`src/rtl/nn_host_bridge.sv`:
```
// Byte-stream host bridge: decodes write/read commands from an rx byte stream into
// accelerator memory-map write strobes and output-memory reads streamed back on tx.
module nn_host_bridge #(
    parameter int MM_DEPTH     = 16,
    parameter int MM_SIZE      = 32,
    parameter int Q_SIZE       = 16,
    parameter int READ_LATENCY = 1
) (
    input  logic                clk,
    input  logic                reset,
    input  logic                rx_valid,
    output logic                rx_ready,
    input  logic [7:0]          rx_data,
    output logic                tx_valid,
    input  logic                tx_ready,
    output logic [7:0]          tx_data,
    output logic                nn_write_enable,
    input  logic                nn_busy,
    output logic [MM_DEPTH-1:0] nn_write_addr,
    output logic [MM_SIZE-1:0]  nn_write_data,
    output logic [MM_DEPTH-1:0] nn_read_addr,
    input  logic [Q_SIZE-1:0]   nn_read_data,
    output logic                cmd_error
);

    localparam int A_BYTES   = MM_DEPTH / 8;
    localparam int D_BYTES   = MM_SIZE / 8;
    localparam int Q_BYTES   = Q_SIZE / 8;
    localparam int MAX_AD    = (A_BYTES > D_BYTES) ? A_BYTES : D_BYTES;
    localparam int MAX_BYTES = (MAX_AD > Q_BYTES) ? MAX_AD : Q_BYTES;
    localparam int CNT_W     = $clog2(MAX_BYTES + 1);

    localparam logic [CNT_W-1:0] A_LAST  = CNT_W'(A_BYTES - 1);
    localparam logic [CNT_W-1:0] D_LAST  = CNT_W'(D_BYTES - 1);
    localparam logic [CNT_W-1:0] Q_LAST  = CNT_W'(Q_BYTES - 1);
    localparam logic [1:0]       RL_LAST = 2'(READ_LATENCY - 1);

    localparam logic [7:0] OP_WRITE = 8'h57;
    localparam logic [7:0] OP_READ  = 8'h52;

    typedef enum logic [2:0] {
        S_IDLE,
        S_ADDR,
        S_DATA,
        S_WRITE,
        S_RD_WAIT,
        S_TX
    } state_t;

    state_t              state_q, state_d;
    logic                is_write_q, is_write_d;
    logic [CNT_W-1:0]    cnt_q, cnt_d;
    logic [1:0]          rd_cnt_q, rd_cnt_d;
    logic [MM_DEPTH-1:0] addr_q, addr_d;
    logic [MM_SIZE-1:0]  data_q, data_d;
    logic [Q_SIZE-1:0]   tx_shift_q, tx_shift_d;
    logic                cmd_error_q, cmd_error_d;

    always_comb begin
        state_d     = state_q;
        is_write_d  = is_write_q;
        cnt_d       = cnt_q;
        rd_cnt_d    = rd_cnt_q;
        addr_d      = addr_q;
        data_d      = data_q;
        tx_shift_d  = tx_shift_q;
        cmd_error_d = cmd_error_q;

        case (state_q)
            S_IDLE: begin
                if (rx_valid) begin
                    cnt_d = '0;
                    if (rx_data == OP_WRITE) begin
                        is_write_d = 1'b1;
                        state_d    = S_ADDR;
                    end else if (rx_data == OP_READ) begin
                        is_write_d = 1'b0;
                        state_d    = S_ADDR;
                    end else begin
                        cmd_error_d = 1'b1;
                    end
                end
            end
            S_ADDR: begin
                if (rx_valid) begin
                    addr_d = (addr_q << 8) | MM_DEPTH'(rx_data);
                    if (cnt_q == A_LAST) begin
                        cnt_d    = '0;
                        rd_cnt_d = '0;
                        state_d  = is_write_q ? S_DATA : S_RD_WAIT;
                    end else begin
                        cnt_d = cnt_q + 1'b1;
                    end
                end
            end
            S_DATA: begin
                if (rx_valid) begin
                    data_d = (data_q << 8) | MM_SIZE'(rx_data);
                    if (cnt_q == D_LAST) begin
                        cnt_d   = '0;
                        state_d = S_WRITE;
                    end else begin
                        cnt_d = cnt_q + 1'b1;
                    end
                end
            end
            S_WRITE: begin
                // The strobe itself is decoded combinationally so it can fire
                // in the same cycle nn_busy drops.
                if (!nn_busy) begin
                    state_d = S_IDLE;
                end
            end
            S_RD_WAIT: begin
                if (rd_cnt_q == RL_LAST) begin
                    tx_shift_d = nn_read_data;
                    cnt_d      = '0;
                    rd_cnt_d   = '0;
                    state_d    = S_TX;
                end else begin
                    rd_cnt_d = rd_cnt_q + 1'b1;
                end
            end
            S_TX: begin
                if (tx_ready) begin
                    tx_shift_d = tx_shift_q << 8;
                    if (cnt_q == Q_LAST) begin
                        cnt_d   = '0;
                        state_d = S_IDLE;
                    end else begin
                        cnt_d = cnt_q + 1'b1;
                    end
                end
            end
            default: begin
                state_d = S_IDLE;
            end
        endcase
    end

    always_ff @(posedge clk or posedge reset) begin
        if (reset) begin
            state_q     <= S_IDLE;
            is_write_q  <= 1'b0;
            cnt_q       <= '0;
            rd_cnt_q    <= '0;
            addr_q      <= '0;
            data_q      <= '0;
            tx_shift_q  <= '0;
            cmd_error_q <= 1'b0;
        end else begin
            state_q     <= state_d;
            is_write_q  <= is_write_d;
            cnt_q       <= cnt_d;
            rd_cnt_q    <= rd_cnt_d;
            addr_q      <= addr_d;
            data_q      <= data_d;
            tx_shift_q  <= tx_shift_d;
            cmd_error_q <= cmd_error_d;
        end
    end

    assign rx_ready        = (state_q == S_IDLE) || (state_q == S_ADDR) || (state_q == S_DATA);
    assign tx_valid        = (state_q == S_TX);
    assign tx_data         = tx_shift_q[Q_SIZE-1 -: 8];
    assign nn_write_enable = (state_q == S_WRITE) && !nn_busy;
    assign nn_write_addr   = addr_q;
    assign nn_write_data   = data_q;
    assign nn_read_addr    = addr_q;
    assign cmd_error       = cmd_error_q;

endmodule

```
`config.mk`:
```
export PLATFORM = asap7
export DESIGN_NAME = nn_host_bridge
export DESIGN_NICKNAME = d
export VERILOG_FILES = /design/src/rtl/nn_host_bridge.sv
export SDC_FILE = /design/constraint.sdc
export NUM_CORES = 1
export LEC_CHECK = 0
export BUFFER_PORTS_ARGS = -buffer_cell BUFx3_ASAP7_75t_R
export CAP_MARGIN = 20
export CORE_ASPECT_RATIO = 1.75
export CORE_MARGIN = 1
export CORE_UTILIZATION = 49
export CORNER = TC
export CTS_BUF_LIST = BUFx8_ASAP7_75t_R BUFx16f_ASAP7_75t_R
export CTS_CLUSTER_SIZE = 25
export DETAILED_ROUTE_END_ITERATION = 8
export PLACE_DENSITY = 0.88
export SYNTH_ARGS = -nofsm -noshare
export SYNTH_HDL_FRONTEND = slang
export SYNTH_SLANG_ARGS = --single-unit
```
`constraint.sdc`:
```
# times in ps, capacitances in fF
create_clock -name clk -period 250 [get_ports clk]
set_input_delay 37.5 -clock clk [delete_from_list [all_inputs] [get_ports clk]]
set_output_delay 37.5 -clock clk [all_outputs]
set_load 0.5 [all_outputs]
```
==> metrics.md, run 1 <==
| Metric | Value |
|---|---|
| Layout Nets | around 620 |
| Wirelength, routed | 1.21 mm |
| Least-Margin Pin Slew | 126 ps |
| Vias in the first global route | 4,003 |
| CP startpoint kind | flop |
| Largest family of logic cells by synthesized area | compound AO/OA/AOI/OAI gates |
| Routed via count | 4,199 |
| Ranking of synthesized cells by area | DFFASRHQNx1, OA21x2, AO21x1 |
| Syn. warnings | 1 |
| Clk Latency, worst-skew pair | 53 ps |
| Maximum buffer depth of the clock tree | 2 |
| Global route overflow | 0 |
| Yosys reg bits | 74 |
| Hold Fails Final Rpt | 0 |
| Global Route Usage Sum | 9.05% |
| Clk slew on worst S/H paths | ~15 ps |
| Synth Area per Inst | about 0.14 um^2 |
| Global-route wire length before repair | 1.87 mm |
| Post-Place Setup Slack | -0.631 ps |
| Setup crit end kind | output port |
| Root Buffer | BUFx8 |
| LEAKAGE | 55.8 nW |
| Skew final | 3.39 ps |
| Fin worst setup slack | -18.2 ps |
| Number of buffers added on ports | 104 |
| DP Area | 68.6 um^2 |
| Post-synthesis simple-gate area fraction | 10.6% |
| CTS tree | done |
| Vias per cell | around 6.1 |
| Final setup vio count | 13 |
| Max VDD drop | 7.79 mV |
| # DRC | 0 |
| Power Dens Cells | 28,500 nW/um^2 |
| DR WL M3 | about 680 um |
| FF-to-FF path depth | 8 |
| Unrepaired setup endpoints after global routing | yes |
| Mapped Cells | approximately 410 |
| Crit path required time | 213 ps |
| Setup TNS | -83.7 ps |
| Cts bufs inserted | 9 |
| Pin count of the biggest net entering global routing | 75 |
| Die footprint | 160 um^2 |
| Drt pass-1 iters | 4 |
| Post-synthesis compound-gate area fraction | 24.4% |
| Final min period | 268 ps |
| Routability-driven placement congestion ratio | 0.554 |
| H-tree depth | 3 |
| Fill cells | 565 |
| Sequential area share after synthesis | 51.1% |
| DR iter-0 viols | ~110 |
| M2 Routed Length | approximately 360 um |
| Die Y | 16 um |
| Area delta synth->final | 32.9% |
| Mapped cell area | 54.9 um^2 |
| Commonest non-fill, non-tap cell in the layout | BUFx3 |
| DP Wirelength | 861 um |
| Ports | around 110 |
| Diode count | 0 |
| Status | finished with violations |
| Hold WC Path Type | in -> reg |
| Slew Viols, Final | 0 |
| Synth unique cells | 28 |
| Clk sinks | 74 |
| Site Rows | 51 |
| Commonest cells after routing, fill and taps aside | BUFx3, INVx1, DFFASRHQNx1, TIEHIx1, OA21x2 |
| Detail Route Antenna Nets | 0 |
| CP arrival | approximately 230 ps |
| Relative slew slack | between 60% and 70% |
| Crit-path max FO | 3 |
| Max cap viols | 0 |
| Post-synthesis adder-cell area fraction | 0% |
| CTS Hold Buffers Added | 0 |
| Worst hold stages | 2 |
| Xor-xnor portion of the synthesized cell area | 0.292% |
| Failing checks | setup timing |
| WL M4 | 115 um |
| Share of layout cells above drive strength 1 | about 40% |
| Kind of critical path | reg -> out |
| Core area | ~110 um^2 |
| Dominant cell type by area after synthesis | DFFASRHQNx1 |
| Fmax | between 3000 and 4000 MHz |
| Hold_ws | between 7 and 8 ps |
| Final instance area | 72.9 um^2 |
| Initial Util | 50.2% |
| Die width | 10 um |
| Part of the cycle the worst path needs | 107% |
| Synth top area share | between 50 and 60% |
| WL/cell | about 1.7 um |
metrics by stage:
| step | power [mW] | utilization, % | std cells |
|---|---|---|---|
| final | 2.08 | 66.7 | 693 |
| after global routing | 2.15 | 66.7 | 693 |
| after CTS | 2.01 | 65.4 | 681 |
| after detailed placement | 1.72 | 62.7 | 657 |
| after global placement | 1.69 | 62.7 | 657 |
| after floorplan | 1.41 | - | 478 |
path summary, 6_finish.rpt:
| kind | from | slack (ps) | end |
|---|---|---|---|
| setup / recovery | state_q[2] | -18 | nn_write_enable |
| hold / removal | rx_data[7] | 7 | nn_write_data[7] |
| setup reg to reg | state_q[2] | -10 | cnt_q[1] |
| hold reg to reg | tx_shift_q[13] | 57 | tx_shift_q[13] |
| max in group asynchronous | reset | 195 | nn_read_addr[3] |
| min in group asynchronous | reset | 18 | tx_shift_q[8] |
cell usage after synthesis, drive strengths merged:
| cell type | count |
|---|---|
| OR2 | 2 |
| AO21 | 48 |
| AO221 | 2 |
| INV | 84 |
| AOI21 | 10 |
| DFFASRHQN | 74 |
| AND4 | 7 |
| OA211 | 9 |
| AO32 | 1 |
| AND2 | 4 |
| NOR2 | 2 |
| OAI22 | 1 |
| OAI21 | 5 |
| OA33 | 1 |
| AND3 | 12 |
| OR4 | 3 |
| BUF | 48 |
| OR3 | 4 |
| AOI22 | 1 |
| NAND2 | 31 |
| OA21 | 54 |
| XNOR2 | 1 |
| TIEHI | 1 |
what timing repair did:
item / 4_1_cts / 5_1_grt
endpoints found under the setup margin: 9 / 70
setup buffers: 10 / 9
pin swaps: 5 / 9
gates resized for setup: 4 / 15
gates cloned: 0 / 3
final cells by class:
cell class                      count  area, um^2  area share [%]
Sequential cell                    74        28.1            38.5
Inverter                           84        3.73            5.12
Multi-Input combinational cell    200        19.8            27.2
Clock inverter                      6       0.335           0.460
Tap cell                          102        2.97            4.08
Tie cell                           74        3.24            4.44
Timing Repair Buffer              144        13.2            18.1
Clock buffer                        9        1.57            2.16
critical path, stage by stage (launching register included):
cell	delay [ps]
DFFASRHQNx1	66
BUFx3	27
INVx2	8
BUFx3	19
OR4x1	32
INVx1	10
BUFx3	16
sequential cells by signal, summed over array words and instances (netlist names):
name and flops:
is_write_q 1, tx_shift_q 16, nn_write_data 32, nn_read_addr 16, rd_cnt_q 2, state_q 3
cmd_error 1, cnt_q 3
layer usage:
layer  part of all wire [%]  global-route usage (%)
M7                        0                       0
M6                        0                       0
M5                      4.7                    3.23
M4                      9.5                    3.28
M3                       56                    20.4
M2                       29                    16.9
cells by family (layout without fill, tap and decap cells):
kind of cell              Yosys count  after routing
xor gates and xnor gates            1              1
AOI/OAI and AO/OA                 132            132
buffers and inverters             132            243
DFF                                74             74
other                               1             74
and+or+nand+nor                    65             67
where the power goes:
part	leakage, nW	switching [mW]	internal [mW]	total [mW]
clock	2.43	0.123	0.128	0.251
combinational	39.6	0.499	0.658	1.16
sequential	13.7	0.0830	0.589	0.672
total	55.8	0.705	1.38	2.08
Note: power is estimated with default switching activity, not from simulation.
==> run 2, diff against run 1 <==
- RECOVER_POWER: not set -> 50
==> metrics.md, run 2 (synthesis results as in run 1) <==
| Metric | Value |
|---|---|
| Crit-path max FO | 3 (unchanged) |
| Max VDD drop | 7.79 mV (about the same) |
| Part of the cycle the worst path needs | 107% (-0.21 points) |
| Status | finished with violations |
| Least-Margin Pin Slew | 326 ps (+200 ps) |
| Global-route wire length before repair | 1.87 mm (unchanged) |
| Fill cells | 568 (+0.53%) |
| Site Rows | 51 (unchanged) |
| Commonest cells after routing, fill and taps aside | BUFx3, INVx1, DFFASRHQNx1, TIEHIx1, OA21x2 |
| Layout Nets | 616 (unchanged) |
| Root Buffer | BUFx8 |
| Vias per cell | 6.05 (-0.19%) |
| Die footprint | 160 um^2 (unchanged) |
| Routability-driven placement congestion ratio | 0.554 (unchanged) |
| Final Util | 66.6% (-0.093 points) |
| Clk slew on worst S/H paths | 15 ps (about the same) |
| Die width | 10 um (unchanged) |
| H-tree depth | 3 (unchanged) |
| Worst hold stages | 2 (unchanged) |
| CTS tree | done |
| Share of layout cells above drive strength 1 | 40.3% (-0.17 points) |
| Hold Fails Final Rpt | 0 (unchanged) |
| Vias in the first global route | 4,003 (unchanged) |
| Relative slew slack | -1.96% (-62 points) |
| CTS Hold Buffers Added | 0 (unchanged) |
| Hold Crit Start | rx_data[7] |
| Routed via count | 4,191 (-0.19%) |
| Cts bufs inserted | 9 (unchanged) |
| Hold_ws | 7.17 ps (-0.174 ps) |
| Power Dens Cells | 28,600 nW/um^2 (+0.18%) |
| Skew final | 3.03 ps (-0.366 ps) |
| Pin count of the biggest net entering global routing | 75 (unchanged) |
| # DRC | 0 (unchanged) |
| Unrepaired setup endpoints after global routing | yes |
| CP arrival | 230 ps (about the same) |
| WL/cell | 1.74 um (-0.17%) |
| Max cap viols | 0 (unchanged) |
| Area delta synth->final | 32.7% |
| Failing checks | slew limit, setup timing |
| Setup crit end kind | output port |
| Clk Latency, worst-skew pair | 53 ps (about the same) |
| Core area | 109 um^2 (unchanged) |
| Slew Viols, Final | 40 (+40) |
| Hold WC Path Type | in -> reg |
| Wirelength, routed | 1.21 mm (-0.17%) |
| Detail Route Antenna Nets | 0 (unchanged) |
| Diode count | 0 (unchanged) |
| Final min period | 268 ps (-0.537 ps) |
| Number of buffers added on ports | 104 (unchanged) |
| Commonest non-fill, non-tap cell in the layout | BUFx3 |
| Fmax | 3740 MHz (+0.20%) |
| Maximum buffer depth of the clock tree | 2 (unchanged) |
| Final setup vio count | 12 (-1) |
| Crit path required time | 213 ps (about the same) |
| Reg2reg setup slack | -8 ps (+2 ps) |
| Largest register FFs | 32 (unchanged) |
| FF-to-FF Start | state_q[0] |
| Initial Util | 50.2% (unchanged) |
| Fin worst setup slack | -17.7 ps (+0.537 ps) |
| Drt pass-1 iters | 3 (-1) |
| DP Area | 68.6 um^2 (unchanged) |
| Global Route Usage Sum | 9.05% (unchanged) |
| DP Wirelength | 861 um (unchanged) |
| Final instance area | 72.8 um^2 (-0.14%) |
| Worst Hold End | nn_write_data[7] |
| CP startpoint kind | flop |
| FF-to-FF path depth | 6 (-2) |
| Die Y | 16 um (unchanged) |
| Global route overflow | 0 (unchanged) |
| RR Endpoint | state_q[2] |
| DR iter-0 viols | 109 (-3.5%) |
| Ports | 105 (unchanged) |
| Kind of critical path | reg -> out |
| Clk sinks | 74 (unchanged) |
| LEAKAGE | 55.6 nW (-0.35%) |
[run 2: worst max-delay path by stage]
stage / start / to / slack [ps] / cells past startpoint
floorplan: state_q[0] / state_q[1] / 0.1 / 6
global placement: state_q[0] / tx_shift_q[14] / 0.3 / 5
detailed placement: state_q[0] / tx_shift_q[10] / -0.6 / 5
CTS: state_q[2] / nn_write_enable / -15 / 6
global route: state_q[0] / nn_write_enable / -25 / 4
finish: state_q[2] / nn_write_enable / -18 / 6
[run 2: timing repair]
item                                    CTS  global route
cloned                                    0             3
setup buffers                            10             9
pin swaps                                 5             9
endpoints found under the setup margin    9            70
resized for setup                         4            15
[run 2: stage by stage]
step | setup TNS (ps) | std cells | power, mW | setup WS (ps)
floorplan | 0 | 478 | 1.41 | 0.112
CTS | -31.9 | 681 | 2.01 | -15.1
finish | -77.2 | 693 | 2.08 | -17.7
global placement | 0 | 657 | 1.69 | 0.343
global route | -172 | 693 | 2.15 | -25.4
detailed placement | -1.14 | 657 | 1.72 | -0.631
[run 2: worst max-delay path, cell delays in order, from the launching register on]
cell,delay (ps)
DFFASRHQNx1,66
BUFx3,27
INVx2,8
BUFx3,19
OR4x1,32
INVx1,10
BUFx3,16
[run 2: layout make-up]
type                    instances  area, um^2  area share [%]
clock buffers                   9        1.57            2.16
clock inverters                 6       0.335           0.460
inverters                      84        3.72            5.10
multi-input cells             200        19.8            27.2
flip-flops and latches         74        28.1            38.5
well taps                     102        2.97            4.08
tie cells                      74        3.24            4.44
repair buffers                144        13.1            18.0
[run 2: power breakdown]
part           internal, mW  switching (mW)  total (mW)
clock network         0.128           0.123       0.251
logic                 0.658           0.499        1.16
registers             0.590          0.0830       0.673
[run 2: layer usage]
metal / wire (um) / track usage, % / share of wire, %
M6: 0 / 0 / 0
M2: 349 / 16.9 / 29
M4: 117 / 3.28 / 9.7
M3: 683 / 20.4 / 57
M5: 57 / 3.23 / 4.7
M7: 0 / 0 / 0
==> run 3, diff against run 2 <==
- CELL_PAD_IN_SITES_DETAIL_PLACEMENT: not set -> 0
- CELL_PAD_IN_SITES_GLOBAL_PLACEMENT: not set -> 1
- CORE_UTILIZATION: 49 -> 38
- PLACE_DENSITY: 0.88 -> 0.87
==> metrics.md, run 3 (synthesis results as in run 1) <==
| Metric | Value |
|---|---|
| Status | finished with violations |
| Failing checks | setup timing |
| CP arrival | 228 ps (-2 ps) |
| Slew Viols, Final | 0 (-100%) |
| Layout Nets | 610 (-0.97%) |
| FF-to-FF Start | state_q[0] |
| Relative slew slack | 16.6% (+19 points) |
| Least-Margin Pin Slew | 267 ps (-59.3 ps) |
| Skew final | 3.17 ps (+0.137 ps) |
| Die width | 11.1 um (+11%) |
| Final min period | 265 ps (-2.21 ps) |
| Clock share of power | 13.3% (+1.2 points) |
| Part of the cycle the worst path needs | 106% (-0.88 points) |
| Number of buffers added on ports | 104 (unchanged) |
| Share of layout cells above drive strength 1 | 39.9% (-0.34 points) |
| Worst Hold End | nn_write_data[7] |
| Commonest non-fill, non-tap cell in the layout | BUFx3 |
| Reg power frac | 33.1% (+0.8 points) |
| Clk sinks | 74 (unchanged) |
| CP startpoint kind | flop |
| Die Y | 17.9 um (+12%) |
| M3 usage | 15.2% (-5.2 points) |
| Crit path required time | 213 ps (about the same) |
| P_sw | 0.683 mW (-3.3%) |
| Die footprint | 198 um^2 (+24%) |
| Pin count of the biggest net entering global routing | 62 (-17%) |
| Core area | 141 um^2 (+29%) |
| Reg2reg setup slack | -9 ps (about the same) |
| Largest register FFs | 32 (unchanged) |
| Busiest grt layer | M3 |
| Global-route wire length before repair | 1.86 mm (-0.64%) |
| Combinational share of power | 53.6% (-2.0 points) |
| Setup crit end kind | output port |
| Internal power | 1.34 mW (-2.8%) |
| Area delta synth->final | 33.0% |
| Routed via count | 4,081 (-2.6%) |
| Ports | 105 (unchanged) |
| RR Endpoint | cnt_q[0] |
| Fin cells | 702 (+1.3%) |
| DP Wirelength | 848 um (-1.5%) |
| Drt pass-1 iters | 2 (-1) |
| Power Dens Cells | 27,700 nW/um^2 (-3.2%) |
| Maximum buffer depth of the clock tree | 2 (unchanged) |
| LEAKAGE | 56.5 nW (+1.6%) |
| Vias in the first global route | 3,957 (-1.1%) |
| Site Rows | 58 (+14%) |
| Fin worst setup slack | -15.5 ps (+2.21 ps) |
| Wirelength, routed | 1.18 mm (-2.7%) |
| DR iter-0 viols | 80 (-27%) |
| Grt M2 use | 14.5% (-2.3 points) |
| Hold Fails Final Rpt | 0 (unchanged) |
| Detail Route Antenna Nets | 0 (unchanged) |
| Fill cells | 770 (+36%) |
| DP Cell Count | 671 (+2.1%) |
| Max VDD drop | 6.87 mV (-12%) |
| # DRC | 0 (unchanged) |
| Routability-driven placement congestion ratio | 0.550 (-0.69%) |
| Clk slew on worst S/H paths | 17 ps (+2 ps) |
| Vias per cell | 5.81 (-3.9%) |
| Commonest cells after routing, fill and taps aside | BUFx3, INVx1, DFFASRHQNx1, TIEHIx1, OA21x2 |
| Diode count | 0 (unchanged) |
| Hold WC Path Type | in -> reg |
| Crit-path max FO | 5 (+2) |
| Global route overflow | 0 (unchanged) |
| H-tree depth | 3 (unchanged) |
| Multi-input logic area | 19.7 um^2 (-0.74%) |
| FF-to-FF path depth | 7 (+1) |
| Final setup vio count | 14 (+2) |
| Global Route Usage Sum | 7.17% (-1.9 points) |
| Grt M4 use | 2.65% (-0.63 points) |
| Max cap viols | 0 (unchanged) |
| Initial Util | 38.9% (-11 points) |
| Sw frac | 33.8% (-0.11 points) |
| Worst hold stages | 2 (unchanged) |
| Root Buffer | BUFx8 |
| Cts bufs inserted | 9 (unchanged) |
| Hold Crit Start | rx_data[7] |
| Fmax | 3770 MHz (+0.83%) |
| Clk Latency, worst-skew pair | 53 ps (about the same) |
| Setup TNS | -105 ps (-27.6 ps) |
| Kind of critical path | reg -> out |
| Unrepaired setup endpoints after global routing | yes |
| WL/cell | 1.67 um (-3.9%) |
| Hold_ws | 6.18 ps (-0.984 ps) |
| CTS tree | done |
| Register area | 28.1 um^2 (unchanged) |
-- run 3: changes by cell type in the layout (fill, tap and decap cells not counted), sizes merged --
| cell | delta |
|---|---|
| BUF | -5 |
| INV | +1 |
| NAND2 | -1 |
-- run 3: repair_timing --
action,CTS,global route
pin swaps,13,2
setup buffers,7,4
endpoints found under the setup margin,14,56
gates cloned,1,3
hold endpoints to repair,13,0
hold buffers,1,0
gates resized for setup,12,5
-- run 3: worst max path at each step --
| stage | end | start | slack, ps | depth (start not counted) |
|---|---|---|---|---|
| final | nn_write_enable | state_q[2] | -15 | 5 |
| after floorplan | state_q[1] | state_q[0] | 0.1 | 6 |
| after global routing | nn_write_enable | state_q[2] | -23 | 5 |
| after CTS | nn_write_enable | state_q[2] | -16 | 5 |
| after global placement | tx_shift_q[15] | state_q[0] | 1 | 5 |
| after detailed placement | cnt_q[1] | state_q[0] | -7 | 6 |
-- run 3: layout make-up --
| class | instances | share of cell area (%) |
|---|---|---|
| flip-flops and latches | 74 | 38.4 |
| multi-input cells | 199 | 26.9 |
| repair buffers | 139 | 17.6 |
| inverters | 84 | 5.11 |
| well taps | 116 | 4.63 |
| tie cells | 74 | 4.43 |
| clock buffers | 9 | 2.16 |
| clock inverters | 7 | 0.759 |
-- run 3: power by group through the flow --
stage | Sequential, mW | Clock (mW) | Combinational, mW
final | 0.669 | 0.269 | 1.08
after global routing | 0.679 | 0.284 | 1.14
after CTS | 0.670 | 0.272 | 1.08
after detailed placement | 0.681 | 0 | 1.03
after global placement | 0.678 | 0 | 1.02
after floorplan | 0.671 | 0 | 0.735
-- run 3: layer usage --
metal / wire, um / share of wire (%) / vias up
M7: 0 / 0 / -
M6: 0 / 0 / 0
M5: 48 / 4.1 / 0
M4: 100 / 8.5 / 56
M3: 629 / 54 / 228
M2: 397 / 34 / 2245
M1: - / - / 1552
-- run 3: worst max-delay path, stage by stage (launching register included) --
cell	delay, ps
DFFASRHQNx1	73
INVx1	19
BUFx3	22
OR4x1	34
INVx1	10
BUFx3	16
-- run 3: per-stage QoR --
step           util [%]  total power [mW]  instance area, um^2  setup slack (ps)
6_report           51.7              2.02                 73.0             -15.5
2_1_floorplan         -              1.41                 58.2             0.112
3_5_place_dp       49.0              1.71                 69.2             -7.10
4_1_cts            51.2              2.02                 72.4             -15.9
5_1_grt            51.7              2.10                 73.0             -22.9
3_3_place_gp       49.0              1.69                 69.2              1.26
